--- src/rtl/weight_mem_sequencer_pkg.sv ---
// Shared types and defaults for the weight-memory control sequencer.
// Imported by the sequencer top and its word counter.
package weight_mem_sequencer_pkg;

  localparam int DEF_BIT_WIDTH   = 32;
  localparam int DEF_EXTRA_BITS  = 2;
  localparam int DEF_NUM_WEIGHTS = 4;
  localparam int DEF_MAX_ITER    = 1024;
  localparam int DEF_ITER_W      = 11;

  typedef enum logic [3:0] {
    S_IDLE    = 4'd0,
    S_INIT    = 4'd1,
    S_TRAIN   = 4'd2,
    S_EVAL    = 4'd3,
    S_UPDATE  = 4'd4,
    S_RESTORE = 4'd5,
    S_CHECK   = 4'd6,
    S_FIN     = 4'd7,
    S_DONE    = 4'd8
  } state_e;

  function automatic int word_w(input int bw, input int eb);
    return bw + eb;
  endfunction

endpackage

--- src/rtl/weight_mem_sequencer_counter.sv ---
// Word counter for multi-word states: clear/load/enable,
// wraps modulo N and flags the last word.
module seq_word_counter
  import weight_mem_sequencer_pkg::*;
#(
  parameter int N  = DEF_NUM_WEIGHTS,
  parameter int CW = (N > 1) ? $clog2(N) : 1
) (
  input  logic          clk,
  input  logic          rst_n,
  input  logic          clr,
  input  logic          load,
  input  logic [CW-1:0] ld_val,
  input  logic          en,
  output logic          tc
);

  logic [CW-1:0] cnt_q, cnt_d;

  assign tc = (cnt_q == CW'(N - 1));

  always_comb begin
    cnt_d = cnt_q;
    if (clr) begin
      cnt_d = '0;
    end else if (load) begin
      cnt_d = ld_val;
    end else if (en) begin
      cnt_d = tc ? '0 : cnt_q + 1'b1;
    end
  end

  always_ff @(posedge clk or negedge rst_n) begin
    if (!rst_n) begin
      cnt_q <= '0;
    end else begin
      cnt_q <= cnt_d;
    end
  end

endmodule

--- src/rtl/weight_mem_sequencer.sv ---
// Control FSM in front of the weight memories: initial load,
// per-iteration write/judge/commit-or-restore, best-set stream-out.
module weight_mem_sequencer
  import weight_mem_sequencer_pkg::*;
#(
  parameter int BIT_WIDTH   = DEF_BIT_WIDTH,
  parameter int EXTRA_BITS  = DEF_EXTRA_BITS,
  parameter int NUM_WEIGHTS = DEF_NUM_WEIGHTS,
  parameter int MAX_ITER    = DEF_MAX_ITER,
  parameter int ITER_W      = DEF_ITER_W,
  localparam int W = word_w(BIT_WIDTH, EXTRA_BITS)
) (
  input  logic              CLK,
  input  logic              RESET,
  input  logic              start,
  input  logic              train_valid,
  input  logic              err_valid,
  input  logic [W-1:0]      err_in,
  input  logic [W-1:0]      tol,
  output logic              local_initial_read_flag,
  output logic              local_write_training,
  output logic              local_write_en,
  output logic              old_weight_rd,
  output logic              Update_Weight,
  output logic              local_finish,
  output logic              busy,
  output logic              converged,
  output logic [ITER_W-1:0] iter_cnt,
  output logic [W-1:0]      best_err
);

  localparam int CW = (NUM_WEIGHTS > 1) ? $clog2(NUM_WEIGHTS) : 1;
  localparam logic [ITER_W-1:0] ITER_MAX = ITER_W'(MAX_ITER);

  state_e            state_q, state_d;
  logic [W-1:0]      tol_q, tol_d;
  logic [W-1:0]      best_q, best_d;
  logic [ITER_W-1:0] iter_q, iter_d, iter_inc;
  logic              conv_q, conv_d;
  logic              ird_q, ird_d;
  logic              wtr_q, wtr_d;
  logic              owr_q, owr_d;
  logic              upd_q, upd_d;
  logic              fin_q, fin_d;
  logic              busy_q, busy_d;
  logic              wc_en, wc_clr, wc_tc;

  seq_word_counter #(
    .N  (NUM_WEIGHTS),
    .CW (CW)
  ) u_word_cnt (
    .clk    (CLK),
    .rst_n  (RESET),
    .clr    (wc_clr),
    .load   (1'b0),
    .ld_val ('0),
    .en     (wc_en),
    .tc     (wc_tc)
  );

  assign iter_inc = (iter_q == ITER_MAX) ? iter_q : iter_q + 1'b1;

  always_comb begin
    state_d = state_q;
    tol_d   = tol_q;
    best_d  = best_q;
    iter_d  = iter_q;
    conv_d  = conv_q;
    wc_en   = 1'b0;
    unique case (state_q)
      S_IDLE, S_DONE: begin
        if (start) begin
          state_d = S_INIT;
          tol_d   = tol;
          best_d  = '1;
          iter_d  = '0;
          conv_d  = 1'b0;
        end
      end
      S_INIT: begin
        wc_en = 1'b1;
        if (wc_tc) state_d = S_TRAIN;
      end
      S_TRAIN: begin
        wc_en = train_valid;
        if (train_valid && wc_tc) state_d = S_EVAL;
      end
      // err_in is only valid for one cycle, so it is captured here
      S_EVAL: begin
        if (err_valid) begin
          iter_d = iter_inc;
          if (err_in < best_q) begin
            best_d  = err_in;
            state_d = S_UPDATE;
          end else begin
            state_d = S_RESTORE;
          end
        end
      end
      S_UPDATE: state_d = S_CHECK;
      S_RESTORE: begin
        wc_en = 1'b1;
        if (wc_tc) state_d = S_CHECK;
      end
      S_CHECK: begin
        if (best_q <= tol_q) begin
          conv_d  = 1'b1;
          state_d = S_FIN;
        end else if (iter_q == ITER_MAX) begin
          state_d = S_FIN;
        end else begin
          state_d = S_TRAIN;
        end
      end
      S_FIN: begin
        wc_en = 1'b1;
        if (wc_tc) state_d = S_DONE;
      end
      default: state_d = S_IDLE;
    endcase
    wc_clr = (state_d != state_q);
    ird_d  = (state_d == S_INIT);
    wtr_d  = (state_q == S_TRAIN) && train_valid;
    owr_d  = (state_d == S_RESTORE);
    upd_d  = (state_d == S_UPDATE);
    fin_d  = (state_d == S_FIN);
    busy_d = !((state_d == S_IDLE) || (state_d == S_DONE));
  end

  always_ff @(posedge CLK or negedge RESET) begin
    if (!RESET) begin
      state_q <= S_IDLE;
      tol_q   <= '0;
      best_q  <= '1;
      iter_q  <= '0;
      conv_q  <= 1'b0;
      ird_q   <= 1'b0;
      wtr_q   <= 1'b0;
      owr_q   <= 1'b0;
      upd_q   <= 1'b0;
      fin_q   <= 1'b0;
      busy_q  <= 1'b0;
    end else begin
      state_q <= state_d;
      tol_q   <= tol_d;
      best_q  <= best_d;
      iter_q  <= iter_d;
      conv_q  <= conv_d;
      ird_q   <= ird_d;
      wtr_q   <= wtr_d;
      owr_q   <= owr_d;
      upd_q   <= upd_d;
      fin_q   <= fin_d;
      busy_q  <= busy_d;
    end
  end

  assign local_initial_read_flag = ird_q;
  assign local_write_training    = wtr_q;
  assign local_write_en          = wtr_q;
  assign old_weight_rd           = owr_q;
  assign Update_Weight           = upd_q;
  assign local_finish            = fin_q;
  assign busy                    = busy_q;
  assign converged               = conv_q;
  assign iter_cnt                = iter_q;
  assign best_err                = best_q;

endmodule

--- config.mk ---
export PLATFORM = ihp-sg13g2
export DESIGN_NAME = weight_mem_sequencer
export DESIGN_NICKNAME = d
export VERILOG_FILES = /design/src/rtl/weight_mem_sequencer_pkg.sv /design/src/rtl/weight_mem_sequencer_counter.sv /design/src/rtl/weight_mem_sequencer.sv
export SDC_FILE = /design/constraint.sdc
export NUM_CORES = 1
export LEC_CHECK = 0
export BUFFER_PORTS_ARGS = -buffer_cell sg13g2_buf_2
export CORE_MARGIN = 20
export CORE_UTILIZATION = 61
export CTS_CLUSTER_SIZE = 4
export DETAILED_ROUTE_END_ITERATION = 10
export PLACE_DENSITY = 0.93
export SYNTH_ARGS = -nofsm -noshare
export SYNTH_HDL_FRONTEND = slang
export SYNTH_SLANG_ARGS = --single-unit
--- constraint.sdc ---
create_clock -name CLK -period 2.89 [get_ports CLK]
set_input_delay 0.1445 -clock CLK [delete_from_list [all_inputs] [get_ports CLK]]
set_output_delay 0.1445 -clock CLK [all_outputs]
set_load 0.03 [all_outputs]
Word-level counts from Yosys, hierarchy flattened
Cells that the tools add are included.

operators by class
  equal/unequal tests = 21
  add/sub/neg operators = 2
  multiplexer cells = 25
  order comparisons = 2
  reductions and logical operators = 15

operator list
  kind                   count
  $mux 34                3
  $pmux 34 s2            1
  $le 34x34->1           1
  $lt 34x34->1           1
  $mux 11                3
  $pmux 4 s8             1
  $eq 4x3->1 const B     7
  $mux 4                 6
  $pmux 11 s2            1
  $add 11x1->11 const B  1
  $eq 11x11->1 const B   1
  $ne 2x2->1 const B     5
  $eq 4x1->1 const B     2
  $eq 4x2->1 const B     2
  $eq 4x4->1 const B     2
  $logic_not 4->1        2
  $reduce_and 4->1       2
  $mux 2                 3
  $mux 3                 2
  $reduce_bool 2->1      3
  $ne 4x4->1             1
  $pmux 1 s2             2
  $mux 1                 3
  $reduce_and 3->1       1
  8 further kinds        9

word-level totals
  register bits after elaboration = 92
  word-level logic and storage cells = 77
  output and inout bits = 53

Logic depth before layout (Yosys ltp)
Gate-level depths: netlist of the first run.

  depth after elaboration = 7
  gate-level depth with buffers = 12
  gate-level depth less buffers = 9

Modules after synthesis
Synthesis of the first run repeated with hierarchy kept, for this count alone.

unflattened totals
  cells, all modules = 647
  area total of the unflattened synthesis = 10,316.1 sq um

by module, submodules not included
  module                sequential area each (sq um)  area an instance (sq um)  cells an instance  instances
  weight_mem_sequencer  4,409.0                       10,107.5                  635                1
  seq_word_counter      98.0                          208.7                     12                 1

Worst setup path after synthesis of the first run
No wires, ideal clock.

  path kind = flip-flop to flip-flop
  start = register best_q[27], in the netlist best_err[27]
  end = register busy_q, in the netlist busy
  setup slack = 1,306 ps
  clock period less this slack = 1,584 ps
  library setup time = 126 ps
  data required time = 2,764 ps
  data arrival time = 1,458 ps
  stages on the path, launching flop included = 12
  cells stage by stage = dfrbpq_1 -> buf_4 -> or2_1 -> nand4_1 -> or4_1 -> nor4_1 -> nand2b_1 -> mux2_1 -> nand3_1 -> or4_1 -> buf_4 -> nand3b_1

between the ends
  cells in the longest elaborated chain, start to end = 7
  elaborated cells between the ends (all ways) = 10
  those cells by class = 2 x order compare; 1 x eq/ne; 4 x mux; 3 x reduce/logical

ends and longest elaborated chain
  element                                               RTL line                     RTL
  start: declaration                                    weight_mem_sequencer.sv:37   logic [W-1:0] best_q, best_d;
  start signal: assignment                              weight_mem_sequencer.sv:146  best_q <= best_d;
  $lt 34x34->1                                          weight_mem_sequencer.sv:92   if (err_in < best_q) begin
  $mux 1                                                weight_mem_sequencer.sv:92
  $mux 4                                                weight_mem_sequencer.sv:90   if (err_valid) begin
  $pmux 4 s8 *                                          weight_mem_sequencer.sv:70   unique case (state_q)
  net state_d[0]                                        weight_mem_sequencer.sv:35   state_e state_q, state_d;
  $eq 4x4->1 / $logic_not 4->1 (equally long branches)  weight_mem_sequencer.sv:127  busy_d = !((state_d == S_IDLE) || (state_d == S_DONE));
  $logic_or 1x1->1 *                                    weight_mem_sequencer.sv:127
  $logic_not 1->1 *                                     weight_mem_sequencer.sv:127
  net busy_d                                            weight_mem_sequencer.sv:45   logic busy_q, busy_d;
  end signal: assignment                                weight_mem_sequencer.sv:154  busy_q <= busy_d;
  end: declaration                                      weight_mem_sequencer.sv:45

The timed path passes the listed nets; every way through them passes the cells marked *.
A chain may end at the register's enable or synchronous reset.

Worst setup path after layout of the first run
  start = register state_q[1]
  end = register best_q[19], in the netlist best_err[19]

between the ends
  cells in the longest elaborated chain, start to end = 4
  elaborated cells between the ends (all ways) = 10
  those cells by class = 5 x eq/ne; 1 x mux; 4 x reduce/logical

ends and longest elaborated chain
  element                                                           RTL line                     RTL
  start: declaration                                                weight_mem_sequencer.sv:35
  start signal: assignment                                          weight_mem_sequencer.sv:144  state_q <= state_d;
  $eq 4x4->1 / $logic_not 4->1 (equally long branches)              weight_mem_sequencer.sv:70
  $reduce_or 2->1                                                   weight_mem_sequencer.sv:70
  $ne 2x2->1 (no line) / $reduce_bool 2->1 (equally long branches)  n/a
  $reduce_and 4->1 (no line)                                        n/a

Parallel ways exist; a longest one is shown, timed or not.

==> run metrics, run 1 <==
GR Overflow Total=0; max-fanout violation count=1; Max VDD drop=0.00565 V; number of CTS-inserted buffers=17; YS warnings=1; height of the die=170 um; final net count=888; total I/O pin count=126; Setup Crit Path Kind=reg2reg; First-pass DRT Iterations=4; hpwl dp=17600 um; end of the worst register-to-register path=best_err[19]$_DFFE_PN1P_; Reg2Reg Depth=10; # fillers=674; post-synthesis sequential area ratio=43.7%; H-tree depth=4; total power=5920 uW; synthesized area=0.0103 mm^2; GP Congestion=0.534; Clk Latency, worst-skew pair=0.34 ns; required time of the critical path=3.11 ns; DRT Wirelength=22600 um; most used cell, CP=buf_1; setup slack, reg-to-reg=0.61 ns; Leakage=0.342 uW; Setup crit start=state_q[1]$_DFF_PN0_; initial antenna violation count=0; RSZ-0062 raised after global routing=no; Final min period=2.28 ns; Synth-to-Final Area Change=17.7%; Yosys reg bits=92; Slew Limit Fails=0; Final Hold Viols=0; fmax=439 MHz; Synth Area per Inst=15.9 um^2; Die W=170 um; Core ar.=0.0162 mm^2; cell count after synthesis=648; Post-Synthesis Net Count=721; Max Clock Skew=0.00588 ns; max-cap viol count=0; Metal4 wire len=1700 um; share of cells above drive strength 1=18.4%; Fin Setup TNS=0 ns; run status=complete, but fails checks; die footprint=0.0289 mm^2; failing checks=fanout limit; Final Setup Violations=0; Worst Hold Class=in2reg; slowest CP cell=buf_1; Row Count=33; Antenna Cells=0; DRC=0; DR WL Metal3=9140 um; first-pass GRT wire length=34400 um; Starting DRT DRC Count=385; Detail Route Antenna Nets=0; critical path cell sequence=and2_1 > nand2_1 > or2_1 > nor4_2 > nand4_1 > nand3_1 > or3_1 > buf_1 > buf_1 > mux2_1; Arr. time, crit path=2.50 ns; Startpoint Class=flip-flop; CP max FO=8; wl on Metal2=11700 um; vias in the first global route=5130; Reg2Reg Launch Point=state_q[1]$_DFF_PN0_; distinct cell type count after synthesis=32; Slew HR=89.7%; Worst setup endpoint=best_err[19]$_DFFE_PN1P_; Post CTS Setup Buffer Count=0; Period Utilization, post-route=78.9%; worst slew pin tran=0.259 ns; Vias=5279; root buffer cell=buf_4; Via-to-Cell Ratio=6.46; maximum number of pins on one net before global-route repair=17; CTS sink count=92; tapcell count=0; Initial Utilization=63.8%; critical path's largest stage delay=0.28 ns; Wirelength per Cell=27.6 um; Power per Cell Area=487 mW/mm^2; clock transition at the registers of the reported paths=0.04 ns; GRT Util Overall=10.5%; CP Capture Type=flip-flop; CTS tree=done; Port Buffer Count=125; Clock Tree Buf Depth=2
cells in the mapped netlist, drive strengths merged:
master  count  share of area (%)
or3         2               0.25
a221oi      6               0.84
a21o        5               0.62
and3        3               0.37
and4        2               0.28
nor3       16                1.4
nand2b      6               0.53
nand3b      3               0.37
mux2       66                 12
nand3      11               0.97
o21ai      48                4.2
a22oi      19                2.0
nand2      52                3.7
xnor2      25                3.5
or4         4               0.56
xor2       22                3.1
nor2b       6               0.53
and2       10               0.88
or2        21                1.8
buf        48                5.4
inv        53                2.8
a21oi      17                1.5
dfrbpq     92                 44
nor4        9                1.3
nand4      16                1.7
nor2       86                6.1
report_power, final:
group	internal, uW	switching, uW
logic	1040	1200
clock network	422	307
registers	2480	468
placed cells by master (no fill, tap or decap), types with 2 or more instances in the layout:
| cell | count |
|---|---|
| dlygate4sd3_1 | 35 |
| nand2b_1 | 6 |
| or4_1 | 4 |
| nand3_1 | 11 |
| and4_1 | 2 |
| nor4_2 | 3 |
| nor2_1 | 84 |
| and3_1 | 3 |
| nand2_1 | 52 |
| o21ai_1 | 48 |
| xnor2_1 | 25 |
| nor3_1 | 16 |
| inv_1 | 56 |
| nor2b_1 | 6 |
| dfrbpq_1 | 92 |
| or3_1 | 2 |
| or2_1 | 21 |
| nand4_1 | 16 |
| mux2_1 | 66 |
| a22oi_1 | 19 |
| a221oi_1 | 6 |
| a21o_1 | 5 |
| buf_2 | 127 |
| a21oi_1 | 17 |
| nor4_1 | 6 |
| nor2_2 | 2 |
| buf_1 | 34 |
| nand3b_1 | 3 |
| and2_1 | 10 |
| xor2_1 | 22 |
| buf_8 | 16 |
cell type report:
type | instances | area (um^2) | share of cell area (%)
Multi-Input combinational cell | 455 | 4960 | 40.9
Sequential cell | 92 | 4510 | 37.1
Timing Repair Buffer | 196 | 1970 | 16.2
Clock buffer | 17 | 392 | 3.23
Inverter | 53 | 290 | 2.39
Clock inverter | 4 | 21.8 | 0.179
how the worst min path moves through the flow:
stage	slack [ns]	cells past startpoint	start	to
after floorplan	0.24	0	RESET	Update_Weight$_DFF_PN0_
after CTS	0.002	2	tol[25]	tol_q[25]$_DFFE_PN0P_
after global placement	0.30	1	converged$_DFFE_PN0P_	converged$_DFFE_PN0P_
final	0.03	3	train_valid	local_write_en$_DFF_PN0_
after global routing	0.002	3	train_valid	local_write_en$_DFF_PN0_
after detailed placement	0.31	1	converged$_DFFE_PN0P_	converged$_DFFE_PN0P_
critical path: cells and delay by family, from the launching register on:
family / cells / cell delay, ns
simple gates: 7 / 1.12
flops: 1 / 0.27
mux: 1 / 0.23
buf+inv: 2 / 0.52
cell families (layout without fill, tap and decap cells):
family,count (synthesis),in the layout,share of synthesized area (%)
AND/OR/NAND/NOR,247,247,20.7
buffers and inverters,101,270,8.18
AO/OA/AOI/OAI,95,95,9.18
flip-flops,92,92,43.7
multiplexers,66,66,11.6
XOR/XNOR,47,47,6.61
state kept, by name (all words and copies together) (netlist names):
signal / flops
u_word_cnt.cnt_q: 2
busy: 1
best_err: 34
tol_q: 34
old_weight_rd: 1
iter_cnt: 11
converged: 1
local_initial_read_flag: 1
local_finish: 1
state_q: 4
local_write_en: 1
Update_Weight: 1
timing repair:
item	in CTS	in global routing
hold buffers	31	4
hold endpoints to repair	32	4
gates resized for setup	0	0
stage by stage:
step                cells  area [um^2]  hold WS [ns]  util [%]  setup slack [ns]
finish                817        12100        0.0268      75.1             0.611
global route          817        12100       0.00167      75.1             0.449
CTS                   813        12100       0.00212      74.7             0.646
detailed placement    761        11200         0.307      69.0             0.669
global placement      761        11200         0.303      69.0             0.830
floorplan             648        10300         0.240         -              1.31
metal layers:
metal | share of wire (%) | track usage, %
Metal2 | 52 | 28.5
Metal3 | 40 | 14.7
Metal4 | 7.5 | 0.731
Metal5 | 0.089 | 0
Note: power is estimated with default switching activity, not from simulation.
==> run 2: changes to the inputs <==
--- a/config.mk
+++ b/config.mk
@@ -5,12 +5,13 @@
 export SDC_FILE = /design/constraint.sdc
 export NUM_CORES = 1
 export LEC_CHECK = 0
+export ABC_AREA = 1
 export BUFFER_PORTS_ARGS = -buffer_cell sg13g2_buf_2
 export CORE_MARGIN = 20
-export CORE_UTILIZATION = 61
+export CORE_UTILIZATION = 50
 export CTS_CLUSTER_SIZE = 4
 export DETAILED_ROUTE_END_ITERATION = 10
-export PLACE_DENSITY = 0.93
+export PLACE_DENSITY = 0.83
 export SYNTH_ARGS = -nofsm -noshare
 export SYNTH_HDL_FRONTEND = slang
 export SYNTH_SLANG_ARGS = --single-unit
==> constraint.sdc (replaced) <==
create_clock -name CLK -period 1.9 [get_ports CLK]
set_input_delay 0.095 -clock CLK [delete_from_list [all_inputs] [get_ports CLK]]
set_output_delay 0.095 -clock CLK [all_outputs]
set_load 0.03 [all_outputs]
==> run 2 against run 1 <==
Compared with the run above:
- the run still ends with fanout limit unresolved
- clock power rose to 2.5 times the previous value
- critical path depth up 7
- via count down 1.4%
- flip-flop and latch count unchanged
- worst hold slack worse by 0.0091 ns
- global-route usage down 1.8 points
==> run metrics, run 2 <==
total I/O pin count=126 (unchanged); Arr. time, crit path=1.93 ns (-0.57 ns); max-cap viol count=0 (unchanged); failing checks=fanout limit; top-count cell post-synth=nand2_1; die footprint=0.0322 mm^2 (+11%); leading area contributor after synthesis=dfrbpq_1; Detail Route Antenna Nets=0 (unchanged); Reg2Reg Launch Point=best_err[14]$_DFFE_PN1P_; Power per Cell Area=695 mW/mm^2 (+43%); Clk Latency, worst-skew pair=0.29 ns (-0.05 ns); Port Buffer Count=125 (unchanged); Final min period=1.77 ns (-0.512 ns); Synth top area share=46.4% (+2.7 points); Final Hold Viols=0 (unchanged); Wirelength per Cell=22.9 um (-17%); GP Congestion=0.535 (+0.22%); required time of the critical path=2.06 ns (-1.05 ns); synthesized area=0.00972 mm^2 (-5.8%); Row Count=36 (+9.1%); CTS sink count=92 (unchanged); worst slew pin tran=0.263 ns (+0.00338 ns); Clock Tree Buf Depth=2 (unchanged); Max Clock Skew=0.00554 ns (-0.000335 ns); Startpoint Class=flip-flop; Metal4 wire len=809 um (-52%); top_reg_cell synth=dfrbpq_1; Starting DRT DRC Count=247 (-36%); Core ar.=0.0189 mm^2 (+17%); WHS=0.0177 ns (-0.00909 ns); CP max FO=8 (unchanged); top sig layer=Metal4; max-fanout violation count=1 (unchanged); GR Overflow Total=0 (unchanged); Worst Hold Class=in2reg; cell count after synthesis=692 (+6.8%); setup slack, reg-to-reg=0.13 ns (-0.48 ns); Setup Crit Path Kind=reg2reg; Initial Utilization=51.3% (-12 points); Max VDD drop=0.00773 V (+37%); DR WL Metal3=8640 um (-5.4%); top post-synthesis cells by area=dfrbpq_1, nand2_1, o21ai_1; First-pass DRT Iterations=5 (+1); Vias=5204 (-1.4%); maximum number of pins on one net before global-route repair=17 (unchanged); post-synthesis sequential area ratio=46.4% (+2.7 points); most instantiated cells after synthesis=nand2_1, inv_1, o21ai_1; final net count=970 (+9.2%); root buffer cell=buf_8; Die W=179 um (+5.5%); initial antenna violation count=0 (unchanged); hold depth=3 (unchanged); Hold Path End=best_err[11]$_DFFE_PN1P_; CP Capture Type=flip-flop; CTS tree=done; Synth Area per Inst=14.0 um^2 (-12%); Final Setup Violations=0 (unchanged); clock transition at the registers of the reported paths=0.03 ns (about the same); number of CTS-inserted buffers=17 (unchanged); Slew Limit Fails=0 (unchanged); Via-to-Cell Ratio=5.79 (-10%); run status=complete, but fails checks; vias in the first global route=5134 (+0.078%); Period Utilization, post-route=93.0% (+14 points); Placed Instances=841 (+11%); YS warnings=1 (unchanged); Antenna Cells=0 (unchanged); distinct cell type count after synthesis=33 (+3.1%); most frequent cells in the layout=buf_2, nand2_1, inv_1; height of the die=179 um (+5.5%); share of cells above drive strength 1=23.6% (+5.2 points); most common cell after layout, fill and taps aside=buf_2; GRT Util Overall=8.72% (-1.8 points); final std cells w/o fill=899 (+10%); Min-Delay Startpoint=err_in[11]; wl on Metal2=11100 um (-5.0%); Yosys reg bits=92 (unchanged); tapcell count=0 (unchanged); first-pass GRT wire length=32000 um (-7.2%); hpwl dp=16500 um (-6.3%); Leakage=0.495 uW (+45%); end of the worst register-to-register path=best_err[24]$_DFFE_PN1P_; # fillers=961 (+43%); Synth-to-Final Area Change=27.3%; DRT Wirelength=20600 um (-8.8%); Post-Synthesis Net Count=765 (+6.1%); H-tree depth=4 (unchanged); DRC=0 (unchanged); Reg2Reg Depth=17 (+7); fmax=566 MHz (+29%); Slew HR=89.5% (-0.13 points)
[run 2: worst max-delay path by stage]
stage / start / endpoint / slack [ns] / depth (start not counted)
2_1_floorplan: best_err[16]$_DFFE_PN1P_ / best_err[17]$_DFFE_PN1P_ / 0.42 / 16
3_3_place_gp: best_err[9]$_DFFE_PN1P_ / old_weight_rd$_DFF_PN0_ / 0.14 / 13
3_5_place_dp: best_err[1]$_DFFE_PN1P_ / best_err[25]$_DFFE_PN1P_ / 0.12 / 22
4_1_cts: best_err[1]$_DFFE_PN1P_ / best_err[25]$_DFFE_PN1P_ / 0.11 / 22
5_1_grt: best_err[1]$_DFFE_PN1P_ / best_err[25]$_DFFE_PN1P_ / -0.004 / 22
6_report: best_err[14]$_DFFE_PN1P_ / best_err[24]$_DFFE_PN1P_ / 0.13 / 17
[run 2: logic make-up after synthesis]
group,count (synthesis),synth area share (%)
AOI/OAI and AO/OA,130,12.9
xor gates and xnor gates,3,0.448
buffers and inverters,140,9.76
DFF,92,46.4
muxes,10,1.87
and+or+nand+nor,317,28.6
[run 2: worst max-delay path: stages, from the launching register on]
cell      delay (ns)
dfrbpq_1        0.23
inv_4           0.05
o21ai_1         0.13
nor2_1          0.06
and2_2          0.10
and2_1          0.08
nor3_2          0.10
nand2_2         0.07
nand2_2         0.04
nand2_2         0.05
nand2_2         0.04
nand2_2         0.05
a22oi_1         0.14
buf_8           0.13
buf_4           0.10
buf_2           0.12
nand3b_1        0.09
o21ai_1         0.05
[run 2: power breakdown]
group	internal (uW)	switching, uW
Clock	1260	586
Sequential	3620	336
Combinational	1070	1720
Total	5950	2640
[run 2: metrics by stage]
step | utilization (%) | setup slack [ns] | area, um^2 | TNS [ns] | total power [uW]
2_1_floorplan | - | 0.416 | 9720 | 0 | 5890
4_1_cts | 65.1 | 0.110 | 12300 | 0 | 8610
3_3_place_gp | 58.0 | 0.136 | 11000 | 0 | 6620
5_1_grt | 65.3 | -0.00407 | 12400 | -0.00473 | 9050
3_5_place_dp | 58.0 | 0.119 | 11000 | 0 | 6680
6_report | 65.3 | 0.133 | 12400 | 0 | 8590
[run 2: layout make-up]
type                       instances  area (um^2)  share of cell area, %
multi-input combinational        460         4280                   34.6
clock inverter                     4         21.8                  0.176
inverter                         117          691                   5.59
timing repair buffer             209         2120                   17.2
clock buffer                      17          749                   6.06
sequential                        92         4510                   36.4
[run 2: repair_timing]
action,in CTS,in global routing
setup buffers,0,1
gates resized for setup,0,3
hold buffers,35,1
endpoints found under the hold margin,35,1
endpoints found under the setup margin,0,16
[run 2: routing by layer]
metal | track usage [%] | vias to the layer above
Metal1 | - | 2741
Metal5 | 0 | -
Metal2 | 22.8 | 2314
Metal3 | 13.1 | 149
Metal4 | 0.0426 | 0
==> run 3: changes to the inputs <==
--- a/config.mk
+++ b/config.mk
@@ -11,7 +11,8 @@
 export CORE_UTILIZATION = 50
 export CTS_CLUSTER_SIZE = 4
 export DETAILED_ROUTE_END_ITERATION = 10
-export PLACE_DENSITY = 0.83
+export PLACE_DENSITY = 0.82
+export REMOVE_ABC_BUFFERS = 1
 export SYNTH_ARGS = -nofsm -noshare
 export SYNTH_HDL_FRONTEND = slang
 export SYNTH_SLANG_ARGS = --single-unit
==> run 3 against run 2 <==
Compared with the run above:
- the flow still finishes with violations (fanout limit)
- first-iteration DRC count down 13%
- clock power about the same
- cell count up 2.0%
- setup slack worse by 0.037 ns
- non-clock buffer count up 18
- global-route usage up 0.46 points
- critical endpoint is now best_err[32]$_DFFE_PN1P_
==> run metrics, run 3 (synthesis results as in run 2) <==
run status=complete, but fails checks; failing checks=fanout limit; Clk Latency, worst-skew pair=0.30 ns (about the same); maximum number of pins on one net before global-route repair=17 (unchanged); fin area=0.0126 mm^2 (+2.0%); RSZ-0062 raised after global routing=yes; Reg2Reg Launch Point=best_err[16]$_DFFE_PN1P_; Psw=2650 uW (+0.39%); Hold Path End=best_err[1]$_DFFE_PN1P_; Via-to-Cell Ratio=5.62 (-3.0%); Detail Route Antenna Nets=0 (unchanged); clock transition at the registers of the reported paths=0.03 ns (about the same); end of the worst register-to-register path=best_err[32]$_DFFE_PN1P_; Buf/Inv on CP=6 (+2); Arr. time, crit path=1.98 ns (+0.05 ns); CTS tree=done; Slew HR=90.2% (+0.69 points); Die W=179 um (unchanged); critical path cell sequence=dlygate4sd3_1 > buf_2 > inv_1 > nand2_1 > o21ai_1 > nor2_1 > and2_2 > and2_1 > nor3_2 > nand2_2 > nand2_2 > nand2_2 > nand2_2 > nand2_2 > a22oi_1 > buf_4 > buf_8 > buf_1 > nand3b_1 > o21ai_1; Comb power frac=32.8% (+0.3 points); Final min period=1.80 ns (+0.0374 ns); cell area after placement=0.0110 mm^2 (-0.12%); GR Overflow Total=0 (unchanged); total I/O pin count=126 (unchanged); Flop pwr share=45.7% (-0.3 points); Final Hold Viols=0 (unchanged); DRC=0 (unchanged); P_int=5970 uW (+0.42%); Final Core Density=66.6% (+1.3 points); Min-Delay Startpoint=err_in[1]; height of the die=179 um (unchanged); Power per Cell Area=684 mW/mm^2 (-1.5%); most frequent cells in the layout=buf_2, nand2_1, inv_1; Leakage=0.484 uW (-2.1%); WHS=0.0219 ns (+0.00422 ns); H-tree depth=4 (unchanged); hold depth=3 (unchanged); Antenna Cells=0 (unchanged); CP Capture Type=flip-flop; DRT Wirelength=21500 um (+4.4%); most used cell, CP=nand2_2; max-cap viol count=0 (unchanged); required time of the critical path=2.07 ns (about the same); worst slew pin tran=0.246 ns (-0.0172 ns); root buffer cell=buf_8; Max Clock Skew=0.0153 ns (+0.00973 ns); critical path's largest stage delay=0.37 ns (+0.14 ns); fmax=554 MHz (-2.1%); Initial Utilization=51.3% (unchanged); die footprint=0.0322 mm^2 (unchanged); GP Congestion=0.534 (-0.17%); Port Buffer Count=125 (unchanged); Row Count=36 (unchanged); Synth-to-Final Area Change=29.8%; Vias=5151 (-1.0%); Setup Crit Path Kind=in2reg; Core ar.=0.0189 mm^2 (unchanged); Worst Hold Class=in2reg; final net count=988 (+1.9%); first-pass GRT wire length=33300 um (+4.1%); GRT Util Overall=9.18% (+0.46 points); tapcell count=0 (unchanged); First-pass DRT Iterations=4 (-1); Period Utilization, post-route=95.0% (+2.0 points); Reg2Reg Depth=17 (unchanged); vias in the first global route=5244 (+2.1%); most common cell after layout, fill and taps aside=buf_2; initial antenna violation count=0 (unchanged); share of cells above drive strength 1=23.6% (-0.027 points); Starting DRT DRC Count=215 (-13%); Slew Limit Fails=0 (unchanged); Clock Tree Buf Depth=2 (unchanged); hpwl dp=16800 um (+2.2%); total power=8630 uW (+0.41%); setup slack, reg-to-reg=0.13 ns (about the same); Final Setup Violations=0 (unchanged); CP top delay family=buffers and inverters; Wirelength per Cell=23.4 um (+2.3%); CTS sink count=92 (unchanged); Setup crit start=err_in[15]; CP max FO=8 (unchanged); Sw Ratio=30.7% (about the same); slowest CP cell=dlygate4sd3_1; clock power share=21.6% (about the same); Startpoint Class=primary input; number of CTS-inserted buffers=17 (unchanged); max-fanout violation count=1 (unchanged); Max VDD drop=0.0246 V (+220%)
[run 3: per-layer routing]
layer   share of wire (%)  routed length [um]  global-route usage (%)
Metal2                 55               11700                    23.7
Metal3                 43                9290                    14.1
Metal4                1.9                 412                       0
Metal5               0.20                  43                       0
[run 3: worst max path at each step]
stage / to / cells past startpoint
floorplan: best_err[0]$_DFFE_PN1P_ / 7
global placement: best_err[13]$_DFFE_PN1P_ / 16
detailed placement: best_err[6]$_DFFE_PN1P_ / 16
CTS: best_err[4]$_DFFE_PN1P_ / 16
global route: best_err[32]$_DFFE_PN1P_ / 17
finish: best_err[32]$_DFFE_PN1P_ / 20
[run 3: cell type report]
type                       instances  area, um^2
clock buffer                      17         749
clock inverter                     4        21.8
fill                             944        6330
inverter                         117         691
multi-input combinational        460        4270
sequential                        92        4510
timing repair buffer             227        2370
[run 3: worst min-delay path, delay by kind of cell]
| family | cells | cell delay (ns) |
|---|---|---|
| compound gates | 1 | 0.04 |
| buf+inv | 1 | 0.06 |
| simple gates | 1 | 0.07 |
[run 3: repair_timing]
action,in CTS,in global routing
hold buffers,48,1
setup endpoints to repair,0,26
resized for setup,0,12
hold endpoints to repair,48,1
setup buffers,0,5
[run 3: through the flow]
step                      setup TNS [ns]  setup WS [ns]  cells
after detailed placement               0         0.0548    843
after global routing             -0.0383        -0.0139    917
after CTS                              0         0.0341    912
after global placement                 0          0.153    843
after floorplan                   -90.39          -1.97    669
final                                  0         0.0957    917
[run 3: power groups by stage]
stage               clock, uW  combinational (uW)  sequential, uW
floorplan                   0                1840            3940
global placement            0                2650            3950
detailed placement          0                2690            3960
CTS                      1900                2780            3940
global route             1960                3140            4000
finish                   1860                2830            3940
